$ cat src/rtl/hovalaag_input_queue.sv
// Dual-channel show-ahead input queue feeding the Hovalaag CPU IN1/IN2 ports.
// A host pushes tagged 12-bit words through one valid/ready port. Each channel
// presents its head word combinationally and pops it on the CPU adv strobe.
module hovalaag_input_queue #(
  parameter int DEPTH = 16,
  parameter int AW    = $clog2(DEPTH)
) (
  input  logic          clk,
  input  logic          rst,
  input  logic [11:0]   wr_data,
  input  logic          wr_sel,
  input  logic          wr_valid,
  output logic          wr_ready,
  output logic [11:0]   IN1,
  input  logic          IN1_adv,
  output logic [11:0]   IN2,
  input  logic          IN2_adv,
  output logic [AW:0]   in1_count,
  output logic [AW:0]   in2_count,
  output logic          in1_empty,
  output logic          in2_empty,
  output logic          underflow1,
  output logic          underflow2
);

  localparam logic [AW:0] FULL_CNT = (AW + 1)'(DEPTH);

  logic [11:0]   mem [2][DEPTH];
  logic [AW-1:0] rd_ptr [2];
  logic [AW-1:0] wr_ptr [2];
  logic [AW:0]   cnt [2];
  logic [1:0]    uf;

  logic       accept;
  logic [1:0] adv;
  logic [1:0] nonempty;
  logic [1:0] push;
  logic [1:0] pop;

  // Handshake and per-channel push/pop qualification; ready ignores same-cycle pops.
  always_comb begin
    adv         = {IN2_adv, IN1_adv};
    nonempty[0] = (cnt[0] != '0);
    nonempty[1] = (cnt[1] != '0);
    wr_ready    = (cnt[wr_sel] != FULL_CNT);
    accept      = wr_valid && wr_ready;
    push[0]     = accept && !wr_sel;
    push[1]     = accept && wr_sel;
    pop         = adv & nonempty;
  end

  // Storage write; contents are deliberately not reset since an empty channel never shows them.
  always_ff @(posedge clk) begin
    for (int c = 0; c < 2; c++) begin
      if (push[c]) mem[c][wr_ptr[c]] <= wr_data;
    end
  end

  // Pointer, occupancy and sticky underflow update; reset overrides every push and pop.
  always_ff @(posedge clk) begin
    if (rst) begin
      for (int c = 0; c < 2; c++) begin
        rd_ptr[c] <= '0;
        wr_ptr[c] <= '0;
        cnt[c]    <= '0;
      end
      uf <= '0;
    end else begin
      for (int c = 0; c < 2; c++) begin
        if (push[c]) wr_ptr[c] <= wr_ptr[c] + 1'b1;
        if (pop[c])  rd_ptr[c] <= rd_ptr[c] + 1'b1;
        case ({push[c], pop[c]})
          2'b10:   cnt[c] <= cnt[c] + 1'b1;
          2'b01:   cnt[c] <= cnt[c] - 1'b1;
          default: cnt[c] <= cnt[c];
        endcase
        if (adv[c] && !nonempty[c]) uf[c] <= 1'b1;
      end
    end
  end

  // Show-ahead head words, forced to zero while a channel is empty.
  always_comb begin
    IN1        = nonempty[0] ? mem[0][rd_ptr[0]] : 12'h000;
    IN2        = nonempty[1] ? mem[1][rd_ptr[1]] : 12'h000;
    in1_count  = cnt[0];
    in2_count  = cnt[1];
    in1_empty  = !nonempty[0];
    in2_empty  = !nonempty[1];
    underflow1 = uf[0];
    underflow2 = uf[1];
  end

endmodule

$ cat config.mk
export PLATFORM = asap7
export DESIGN_NAME = hovalaag_input_queue
export DESIGN_NICKNAME = d
export VERILOG_FILES = /design/src/rtl/hovalaag_input_queue.sv
export SDC_FILE = /design/constraint.sdc
export NUM_CORES = 1
export LEC_CHECK = 0
export ABC_AREA = 1
export BUFFER_PORTS_ARGS = -buffer_cell BUFx4_ASAP7_75t_R
export CAP_MARGIN = 5
export CORE_MARGIN = 3
export CORE_UTILIZATION = 30
export CORNER = TC
export CTS_BUF_LIST = BUFx8_ASAP7_75t_R
export DETAILED_ROUTE_END_ITERATION = 12
export MAX_ROUTING_LAYER = M5
export PLACE_DENSITY = 0.48
export SYNTH_ARGS = -nofsm -noshare
export SYNTH_HDL_FRONTEND = slang
export SYNTH_SLANG_ARGS = --single-unit
$ cat constraint.sdc
# times in ps, capacitances in fF
create_clock -name clk -period 950 [get_ports clk]
set_input_delay 47.5 -clock clk [delete_from_list [all_inputs] [get_ports clk]]
set_output_delay 47.5 -clock clk [all_outputs]
set_load 1 [all_outputs]
==> impl_metrics.env, run 1 <==
export IMPL_status="finished, final reports clean"
export IMPL_n_antenna_cell=0
export IMPL_critPathBufInv=3
export IMPL_drv_cap=0
export IMPL_start_util=0.304
export IMPL_dieArea_sq_um=1400
export IMPL_syn_inst=2275
export IMPL_syn2layout_area_growth_pct=4.95
export IMPL_grt_max_degree=76
export IMPL_synth_nets=2295
export IMPL_fin_nets=2243
export IMPL_vias=21100
export IMPL_slowest_stage="NAND2x1"
export IMPL_path_clk_slew_ps=16
export IMPL_synth_comb_area_leader="compound AO/OA/AOI/OAI gates"
export IMPL_cts_max_level=2
export IMPL_wire_per_inst_microns=3.20
export IMPL_setup_viol=0
export IMPL_port_buffers=56
export IMPL_synth_top_area_frac=0.406
export IMPL_postSynthRegisterBits=412
export IMPL_tns_ps=0
export IMPL_path_max_fanout=26
export IMPL_cts_root_buf="BUFx8"
export IMPL_rows=115
export IMPL_synth_most_common_cell="AO21x1"
export IMPL_synth_cell_type_count=33
export IMPL_finalClockSkew_ps=6.01
export IMPL_worst_endpoint_required_ps=903
export IMPL_cts_tree="done"
export IMPL_p_per_area_nw_per_um2=5580
export IMPL_dr_pass1_iters=4
export IMPL_die_h_microns=37.4
export IMPL_cts_made_buffers=53
export IMPL_gr_usage_all_layers=0.0874
export IMPL_grt_pass1_vias=18300
export IMPL_final_antenna_net_count=0
export IMPL_coreArea_sq_um=974
export IMPL_power_leakage_nw=278
export IMPL_ys_warn_count=1
export IMPL_via_per_inst=8.27
export IMPL_holdCritPathClass="in -> reg"
export IMPL_slew_violations=0
export IMPL_ys_flop_type="DFFHQNx1"
export IMPL_synth_xor_xnor_area_share=0.00271
export IMPL_place_gp_congestion=0.588
export IMPL_slowest_delay_ps=113
export IMPL_final_min_clock_period_ps=610
export IMPL_crit_chain="INVx1 > NAND2x1 > BUFx3 > NOR2x1 > OA21x2 > OAI21x1 > AOI21x1 > BUFx4"
export IMPL_fmax_ghz=1.64
export IMPL_cts_buffer_depth=3
export IMPL_start_kind="flip-flop"
export IMPL_grt_overflow_total=0
export IMPL_critPathKind="reg -> out"
export IMPL_grt_pass1_wl_mm=11.8
export IMPL_avgSynthCellArea_sq_um=0.130
export IMPL_ios=57
export IMPL_drtIter0Drc=446
export IMPL_ctsResizeCount=0
export IMPL_die_w_microns=37.4
export IMPL_clk_latency_ps=91
export IMPL_cp_arrival_ps=562
export IMPL_rsz0062_at_grt="no"
export IMPL_crit_family="buffers and inverters"
export IMPL_utilization=0.319
export IMPL_peakVddDrop_mv=2.18
export IMPL_synth_top_area_cell="DFFHQNx1"
export IMPL_synth_common_cells="AO21x1, DFFHQNx1, OAI21x1"
export IMPL_routed_wl_mm=8.18
export IMPL_synthArstFlopShare=0
export IMPL_fin_crit_sh=0.642
export IMPL_synthAdderAreaFrac=0.00138
export IMPL_yosys_area_share_simple=0.166
export IMPL_drive_above_1_share=0.141
export IMPL_dp_hpwl_mm=5.00
export IMPL_ys_seq_area_frac=0.406
export IMPL_netlist_area_sq_um=296
export IMPL_yosys_top_cells_area="DFFHQNx1, OAI21x1, AO21x1"
export IMPL_clkSinkCount=412
export IMPL_cp_end_kind="output pin"
export IMPL_final_hold_viol_count=0
export IMPL_slew_headroom=0.156
export IMPL_worst_slew_pin_slew_ps=270
export IMPL_synth_compound_area_frac=0.345
export IMPL_total_power_mw=1.74
export IMPL_drc=0
## routing by layer
layer / track usage / vias up / wire length, microns
M6: - / 0 / 0
M5: 0.0109 / 0 / 162
M4: 0.0155 / 144 / 626
M1: - / 7764 / -
M3: 0.131 / 1053 / 3870
M7: - / - / 0
M2: 0.168 / 12200 / 3520
## worst min-delay path, stage by stage
cell	delay, ps
BUFx2	13
BUFx4	29
OA21x2	25
AOI21x1	7
## cells by family (layout without fill, tap and decap cells)
logic type      after synthesis  in the layout
flops                       412            412
compound gates              987            987
buf+inv                     335            326
xor+xnor                      5              5
simple gates                534            534
fa+ha+maj                     2              2
## sequential cells by signal, summed over array words and instances, names as in the netlist
signal and count:
cnt 10, rd_ptr 8, wr_ptr 8, mem 384
uf 2
## power by group
part	total, mW	internal (mW)	switching, mW
clock network	0.455	0.257	0.198
registers	0.656	0.612	0.0434
logic	0.625	0.279	0.346
## layout make-up
cell class	instances	area, sq um
multi-input combinational	1528	153
sequential	412	120
tap	288	8.40
clock inverter	27	1.33
fill	4381	663
clock buffer	71	12.4
inverter	110	5.09
timing repair buffer	118	10.8
## final timing paths
check,from,depth (start not counted),slack (ps),to
setup / recovery,rd_ptr[0][5],8,340,IN2[10]
hold / removal,rst,4,19,cnt[1][0]
setup reg to reg,cnt[1][0],8,457,mem[0][328]
hold reg to reg,mem[0][299],2,62,mem[0][299]
## repair_timing
action / CTS / global route
endpoints found under the hold margin: 22 / 0
setup buffers: 0 / 0
hold buffers: 27 / 0
## metrics by stage
stage | instance area (sq um) | setup WS (ps) | hold WS [ps] | cells
final | 311 | 340 | 19.0 | 2554
after global routing | 311 | 323 | 12.0 | 2554
after CTS | 311 | 340 | 9.23 | 2554
after detailed placement | 295 | 445 | 61.8 | 2429
after global placement | 295 | 452 | 61.3 | 2429
after floorplan | 296 | 572 | 55.7 | 2275
## cells in the final DEF, fill, tap and decap left out, types with 34 or more instances in the layout
| cell type | netlist | routed |
|---|---|---|
| AO21x1 | 441 | 441 |
| DFFHQNx1 | 412 | 408 |
| OAI21x1 | 380 | 380 |
| NAND2x1 | 208 | 208 |
| OR3x1 | 127 | 127 |
| INVx1 | 108 | 116 |
| NOR2x1 | 91 | 91 |
| BUFx8 | 0 | 71 |
| BUFx4 | 0 | 56 |
| OA21x2 | 55 | 55 |
| AND3x1 | 55 | 55 |
| AO32x1 | 51 | 51 |
| BUFx3 | 24 | 34 |
Note: power is estimated with default switching activity, not from simulation.
==> inputs of run 2 (changes only) <==
==> constraint.sdc (replaced) <==
# times in ps, capacitances in fF
create_clock -name clk -period 630 [get_ports clk]
set_input_delay 31.5 -clock clk [delete_from_list [all_inputs] [get_ports clk]]
set_output_delay 31.5 -clock clk [all_outputs]
set_load 1 [all_outputs]
==> impl_metrics.env, run 2 (same netlist as run 1, synthesis figures left out) <==
export IMPL_dp_hpwl_mm=5.29
export IMPL_grt_pass1_vias=18700
export IMPL_routed_wl_mm=8.35
export IMPL_fmax_ghz=1.76
export IMPL_r2r_end="mem[0][377]"
export IMPL_whs_endpoint="mem[0][4]"
export IMPL_drtIter0Drc=528
export IMPL_dr_pass1_iters=4
export IMPL_slowest_delay_ps=96
export IMPL_largest_reg_flops=384
export IMPL_wire_per_inst_microns=3.24
export IMPL_cts_root_buf="BUFx8"
export IMPL_port_buffers=56
export IMPL_slew_headroom=0.114
export IMPL_r2r_cells=8
export IMPL_path_max_fanout=43
export IMPL_postCtsSetupBuffers=0
export IMPL_dieArea_sq_um=1400
export IMPL_whs_path_depth=4
export IMPL_power_leakage_nw=281
export IMPL_final_cell_mix="AO21x1, DFFHQNx1, OAI21x1"
export IMPL_p_per_area_nw_per_um2=8310
export IMPL_fin_nets=2269
export IMPL_layout_commonest_cell="AO21x1"
export IMPL_die_h_microns=37.4
export IMPL_drc=0
export IMPL_final_min_clock_period_ps=568
export IMPL_placed_area_sq_um=296
export IMPL_grt_pass1_wl_mm=12.0
export IMPL_crit_chain="INVx3 > BUFx3 > NAND2x1 > AO32x1 > OA21x2 > OAI21x1 > AOI21x1 > BUFx4"
export IMPL_peakVddDrop_mv=3.35
export IMPL_slew_violations=0
export IMPL_combPwrFrac=0.358
export IMPL_placed_cells=2439
export IMPL_holdCritPathClass="in -> reg"
export IMPL_clk_latency_ps=91
export IMPL_p_int_mw=1.72
export IMPL_finalClockSkew_ps=7.63
export IMPL_worst_endpoint_required_ps=599
export IMPL_critPathBufInv=3
export IMPL_setup_viol=0
export IMPL_die_w_microns=37.4
export IMPL_regArea_sq_um=120
export IMPL_ios=57
export IMPL_cp_arrival_ps=536
export IMPL_r2r_start="cnt[1][1]"
export IMPL_crit_family="buffers and inverters"
export IMPL_cts_buffer_depth=3
export IMPL_seq_power_share=0.382
export IMPL_rsz0062_at_grt="no"
export IMPL_worst_slew_pin_slew_ps=283
export IMPL_fin_crit_sh=0.901
export IMPL_drive_above_1_share=0.152
export IMPL_final_area_sq_um=313
export IMPL_cts_tree="done"
export IMPL_place_gp_congestion=0.620
export IMPL_clkSinkCount=412
export IMPL_via_per_inst=8.19
export IMPL_hp_start="wr_data[4]"
export IMPL_grt_overflow_total=0
export IMPL_final_antenna_net_count=0
export IMPL_drv_cap=0
export IMPL_cts_made_buffers=52
export IMPL_start_util=0.304
export IMPL_multi_input_area_sq_um=153
export IMPL_tns_ps=0
export IMPL_gr_usage_all_layers=0.0899
export IMPL_grt_max_degree=73
export IMPL_hold_worst_slack_ps=11.8
export IMPL_syn2layout_area_growth_pct=5.63
export IMPL_cp_end_kind="output pin"
export IMPL_cts_max_level=2
export IMPL_switching_share=0.336
export IMPL_regToRegSetupSlack_ps=152
export IMPL_num_fill_cells=4470
export IMPL_p_switching_uw=874
export IMPL_coreArea_sq_um=974
export IMPL_instances_no_fill=2577
export IMPL_rows=115
export IMPL_vias=21100
export IMPL_start_kind="flip-flop"
export IMPL_n_antenna_cell=0
export IMPL_final_hold_viol_count=0
export IMPL_path_clk_slew_ps=16
export IMPL_critPathKind="reg -> out"
export IMPL_slowest_stage="DFFHQNx2"
export IMPL_status="finished, final reports clean"
export IMPL_clkPwrFrac=0.261
==> run 2: cell types whose count changed in the layout (fill, tap and decap cells not counted) <==
cell / change
INVx1: -5
BUFx8: -1
BUFx3: +7
INVx2: +2
BUFx6f: +3
BUFx2: +17
==> run 2: layout make-up <==
cell class	instances	area share
clock buffers	70	0.0392
well taps	288	0.0268
flip-flops and latches	412	0.384
multi-input cells	1528	0.488
inverters	110	0.0163
clock inverters	24	0.00392
repair buffers	145	0.0419
==> run 2: worst max path at each step <==
| stage | to | slack, ps | cells past startpoint | startpoint |
|---|---|---|---|---|
| 6_report | IN1[5] | 62 | 8 | rd_ptr[0][0] |
| 4_1_cts | IN1[2] | 70 | 8 | rd_ptr[0][0] |
| 3_3_place_gp | mem[0][373] | 169 | 8 | cnt[1][1] |
| 2_1_floorplan | cnt[0][3] | 252 | 13 | cnt[0][3] |
| 3_5_place_dp | mem[0][379] | 167 | 8 | cnt[1][0] |
| 5_1_grt | IN1[2] | 44 | 8 | rd_ptr[0][0] |
==> run 2: worst register-to-register path, delay by kind of cell (launching register included) <==
kind	cells	stage delay (ps)
compound gates	1	35
flops	1	73
simple gates	7	350
==> run 2: power groups by stage <==
stage	Sequential, mW	Clock [mW]	Combinational (mW)
6_report	0.991	0.677	0.930
4_1_cts	0.992	0.687	0.936
2_1_floorplan	0.993	0	0.739
3_3_place_gp	1.01	0	0.927
5_1_grt	0.996	0.715	0.976
3_5_place_dp	1.02	0	0.929
==> run 2: metrics by stage <==
| step | setup WS [ps] | power (mW) | util |
|---|---|---|---|
| after detailed placement | 167 | 1.94 | 0.304 |
| after CTS | 70.3 | 2.61 | 0.321 |
| after floorplan | 252 | 1.73 | - |
| final | 62.3 | 2.60 | 0.321 |
| after global routing | 44.1 | 2.69 | 0.321 |
| after global placement | 169 | 1.94 | 0.304 |
==> run 2: layer usage <==
layer / vias to the layer above / track usage / wire, microns
M1: 7813 / - / -
M5: 0 / 0.0141 / 206
M7: - / - / 0
M3: 952 / 0.136 / 3970
M6: 0 / - / 0
M4: 142 / 0.0158 / 600
M2: 12200 / 0.169 / 3570
==> run 2: timing repair <==
action | in CTS | in global routing
resized for setup | 0 | 0
hold endpoints to repair | 51 | 1
hold buffers | 43 | 1
==> inputs of run 3 (changes only) <==
--- a/config.mk
+++ b/config.mk
@@ -14,7 +14,7 @@
 export CTS_BUF_LIST = BUFx8_ASAP7_75t_R
 export DETAILED_ROUTE_END_ITERATION = 12
 export MAX_ROUTING_LAYER = M5
-export PLACE_DENSITY = 0.48
+export PLACE_DENSITY = 0.52
 export SYNTH_ARGS = -nofsm -noshare
 export SYNTH_HDL_FRONTEND = slang
 export SYNTH_SLANG_ARGS = --single-unit
==> impl_metrics.env, run 3 (same netlist as run 1, synthesis figures left out) <==
export IMPL_rows=115
export IMPL_ctsResizeCount=0
export IMPL_grt_pass1_vias=18600
export IMPL_path_max_fanout=75
export IMPL_peakVddDrop_mv=3.28
export IMPL_fin_nets=2265
export IMPL_tns_ps=0
export IMPL_grt_max_degree=76
export IMPL_drc=0
export IMPL_path_clk_slew_ps=16
export IMPL_ios=57
export IMPL_clkSinkCount=412
export IMPL_cts_max_level=2
export IMPL_drv_cap=0
export IMPL_switching_share=0.340
export IMPL_dp_hpwl_mm=5.02
export IMPL_p_int_mw=1.66
export IMPL_postCtsSetupBuffers=0
export IMPL_start_kind="flip-flop"
export IMPL_power_leakage_nw=278
export IMPL_seq_power_share=0.392
export IMPL_cts_made_buffers=49
export IMPL_cts_buffer_depth=3
export IMPL_drive_above_1_share=0.147
export IMPL_combPwrFrac=0.371
export IMPL_vias=21000
export IMPL_rsz0062_at_grt="no"
export IMPL_fin_crit_sh=0.900
export IMPL_hold_buffers=43
export IMPL_num_fill_cells=4438
export IMPL_setup_viol=0
export IMPL_place_gp_congestion=0.655
export IMPL_die_h_microns=37.4
export IMPL_clk_latency_ps=92
export IMPL_p_switching_uw=855
export IMPL_start_util=0.304
export IMPL_p_per_area_nw_per_um2=8100
export IMPL_grt_pass1_wl_mm=11.5
export IMPL_wire_per_inst_microns=3.09
export IMPL_drtIter0Drc=507
export IMPL_cts_root_buf="BUFx8"
export IMPL_die_w_microns=37.4
export IMPL_gr_usage_all_layers=0.0852
export IMPL_largest_reg_flops=384
export IMPL_clkPwrFrac=0.237
export IMPL_final_hold_viol_count=0
export IMPL_worst_endpoint_required_ps=599
export IMPL_n_antenna_cell=0
export IMPL_coreArea_sq_um=974
export IMPL_layout_commonest_cell="AO21x1"
export IMPL_holdCritPathClass="in -> reg"
export IMPL_cts_tree="done"
export IMPL_syn2layout_area_growth_pct=4.77
export IMPL_critPathKind="reg -> out"
export IMPL_status="finished, final reports clean"
export IMPL_dr_pass1_iters=5
export IMPL_finalClockSkew_ps=6.50
export IMPL_utilization=0.318
export IMPL_final_antenna_net_count=0
export IMPL_final_min_clock_period_ps=567
export IMPL_port_buffers=56
export IMPL_cp_end_kind="output pin"
export IMPL_fmax_ghz=1.76
export IMPL_routed_wl_mm=7.92
export IMPL_cp_arrival_ps=536
export IMPL_grt_overflow_total=0
export IMPL_dieArea_sq_um=1400
export IMPL_final_cell_mix="AO21x1, DFFHQNx1, OAI21x1"
export IMPL_slew_headroom=0.133
export IMPL_slew_violations=0
export IMPL_via_per_inst=8.21
export IMPL_worst_slew_pin_slew_ps=277
export IMPL_regToRegSetupSlack_ps=162
==> run 3: cell types whose count changed in the layout (fill, tap and decap cells not counted), sizes merged <==
cell  change
INV       -2
BUF      -14
==> run 3: metal layers <==
metal | up-vias | wire [microns] | part of all wire | global-route usage
M1 | 7793 | - | - | -
M2 | 12000 | 3150 | 0.40 | 0.151
M3 | 1065 | 3950 | 0.50 | 0.137
M4 | 159 | 609 | 0.077 | 0.0150
M5 | 0 | 212 | 0.027 | 0.0139
M6 | 0 | 0 | 0 | -
M7 | - | 0 | 0 | -
==> run 3: layout make-up <==
cell class	instances	area, sq um	share of cell area
clock inverters	22	1.14	0.00367
well taps	288	8.40	0.0271
multi-input cells	1528	153	0.492
flip-flops and latches	412	120	0.387
inverters	110	5.09	0.0164
clock buffers	57	9.97	0.0321
repair buffers	144	12.9	0.0416
==> run 3: power groups by stage <==
stage / logic (mW) / registers [mW] / clock network, mW
after floorplan: 0.739 / 0.993 / 0
after global placement: 0.930 / 1.01 / 0
after detailed placement: 0.931 / 1.01 / 0
after CTS: 0.937 / 0.984 / 0.602
after global routing: 0.975 / 0.988 / 0.630
final: 0.932 / 0.984 / 0.596
==> run 3: path summary, 6_finish.rpt <==
path,cells after the start,from,to
worst max-delay path,7,rd_ptr[0][1],IN1[11]
worst min-delay path,5,wr_valid,wr_ptr[0][0]
worst max register to register,9,cnt[1][1],mem[0][152]
worst min register to register,2,mem[0][299],mem[0][299]
==> run 3: through the flow <==
stage	cell area [sq um]	setup WS (ps)	hold WS [ps]	total power [mW]	cells
2_1_floorplan	296	252	39.7	1.73	2275
3_3_place_gp	296	183	61.3	1.94	2439
3_5_place_dp	296	177	62.1	1.94	2439
4_1_cts	310	81.6	0.314	2.52	2561
5_1_grt	310	53.3	3.16	2.59	2561
6_report	310	62.9	8.12	2.51	2561
==> run 3: worst max-delay path, cell delays in order, from the launching register on <==
cell and delay, ps:
DFFHQNx2 57, BUFx3 76, NOR2x1 111, AO32x1 61
OA21x2 27, OAI21x1 19, AOI21x1 22, BUFx4 35
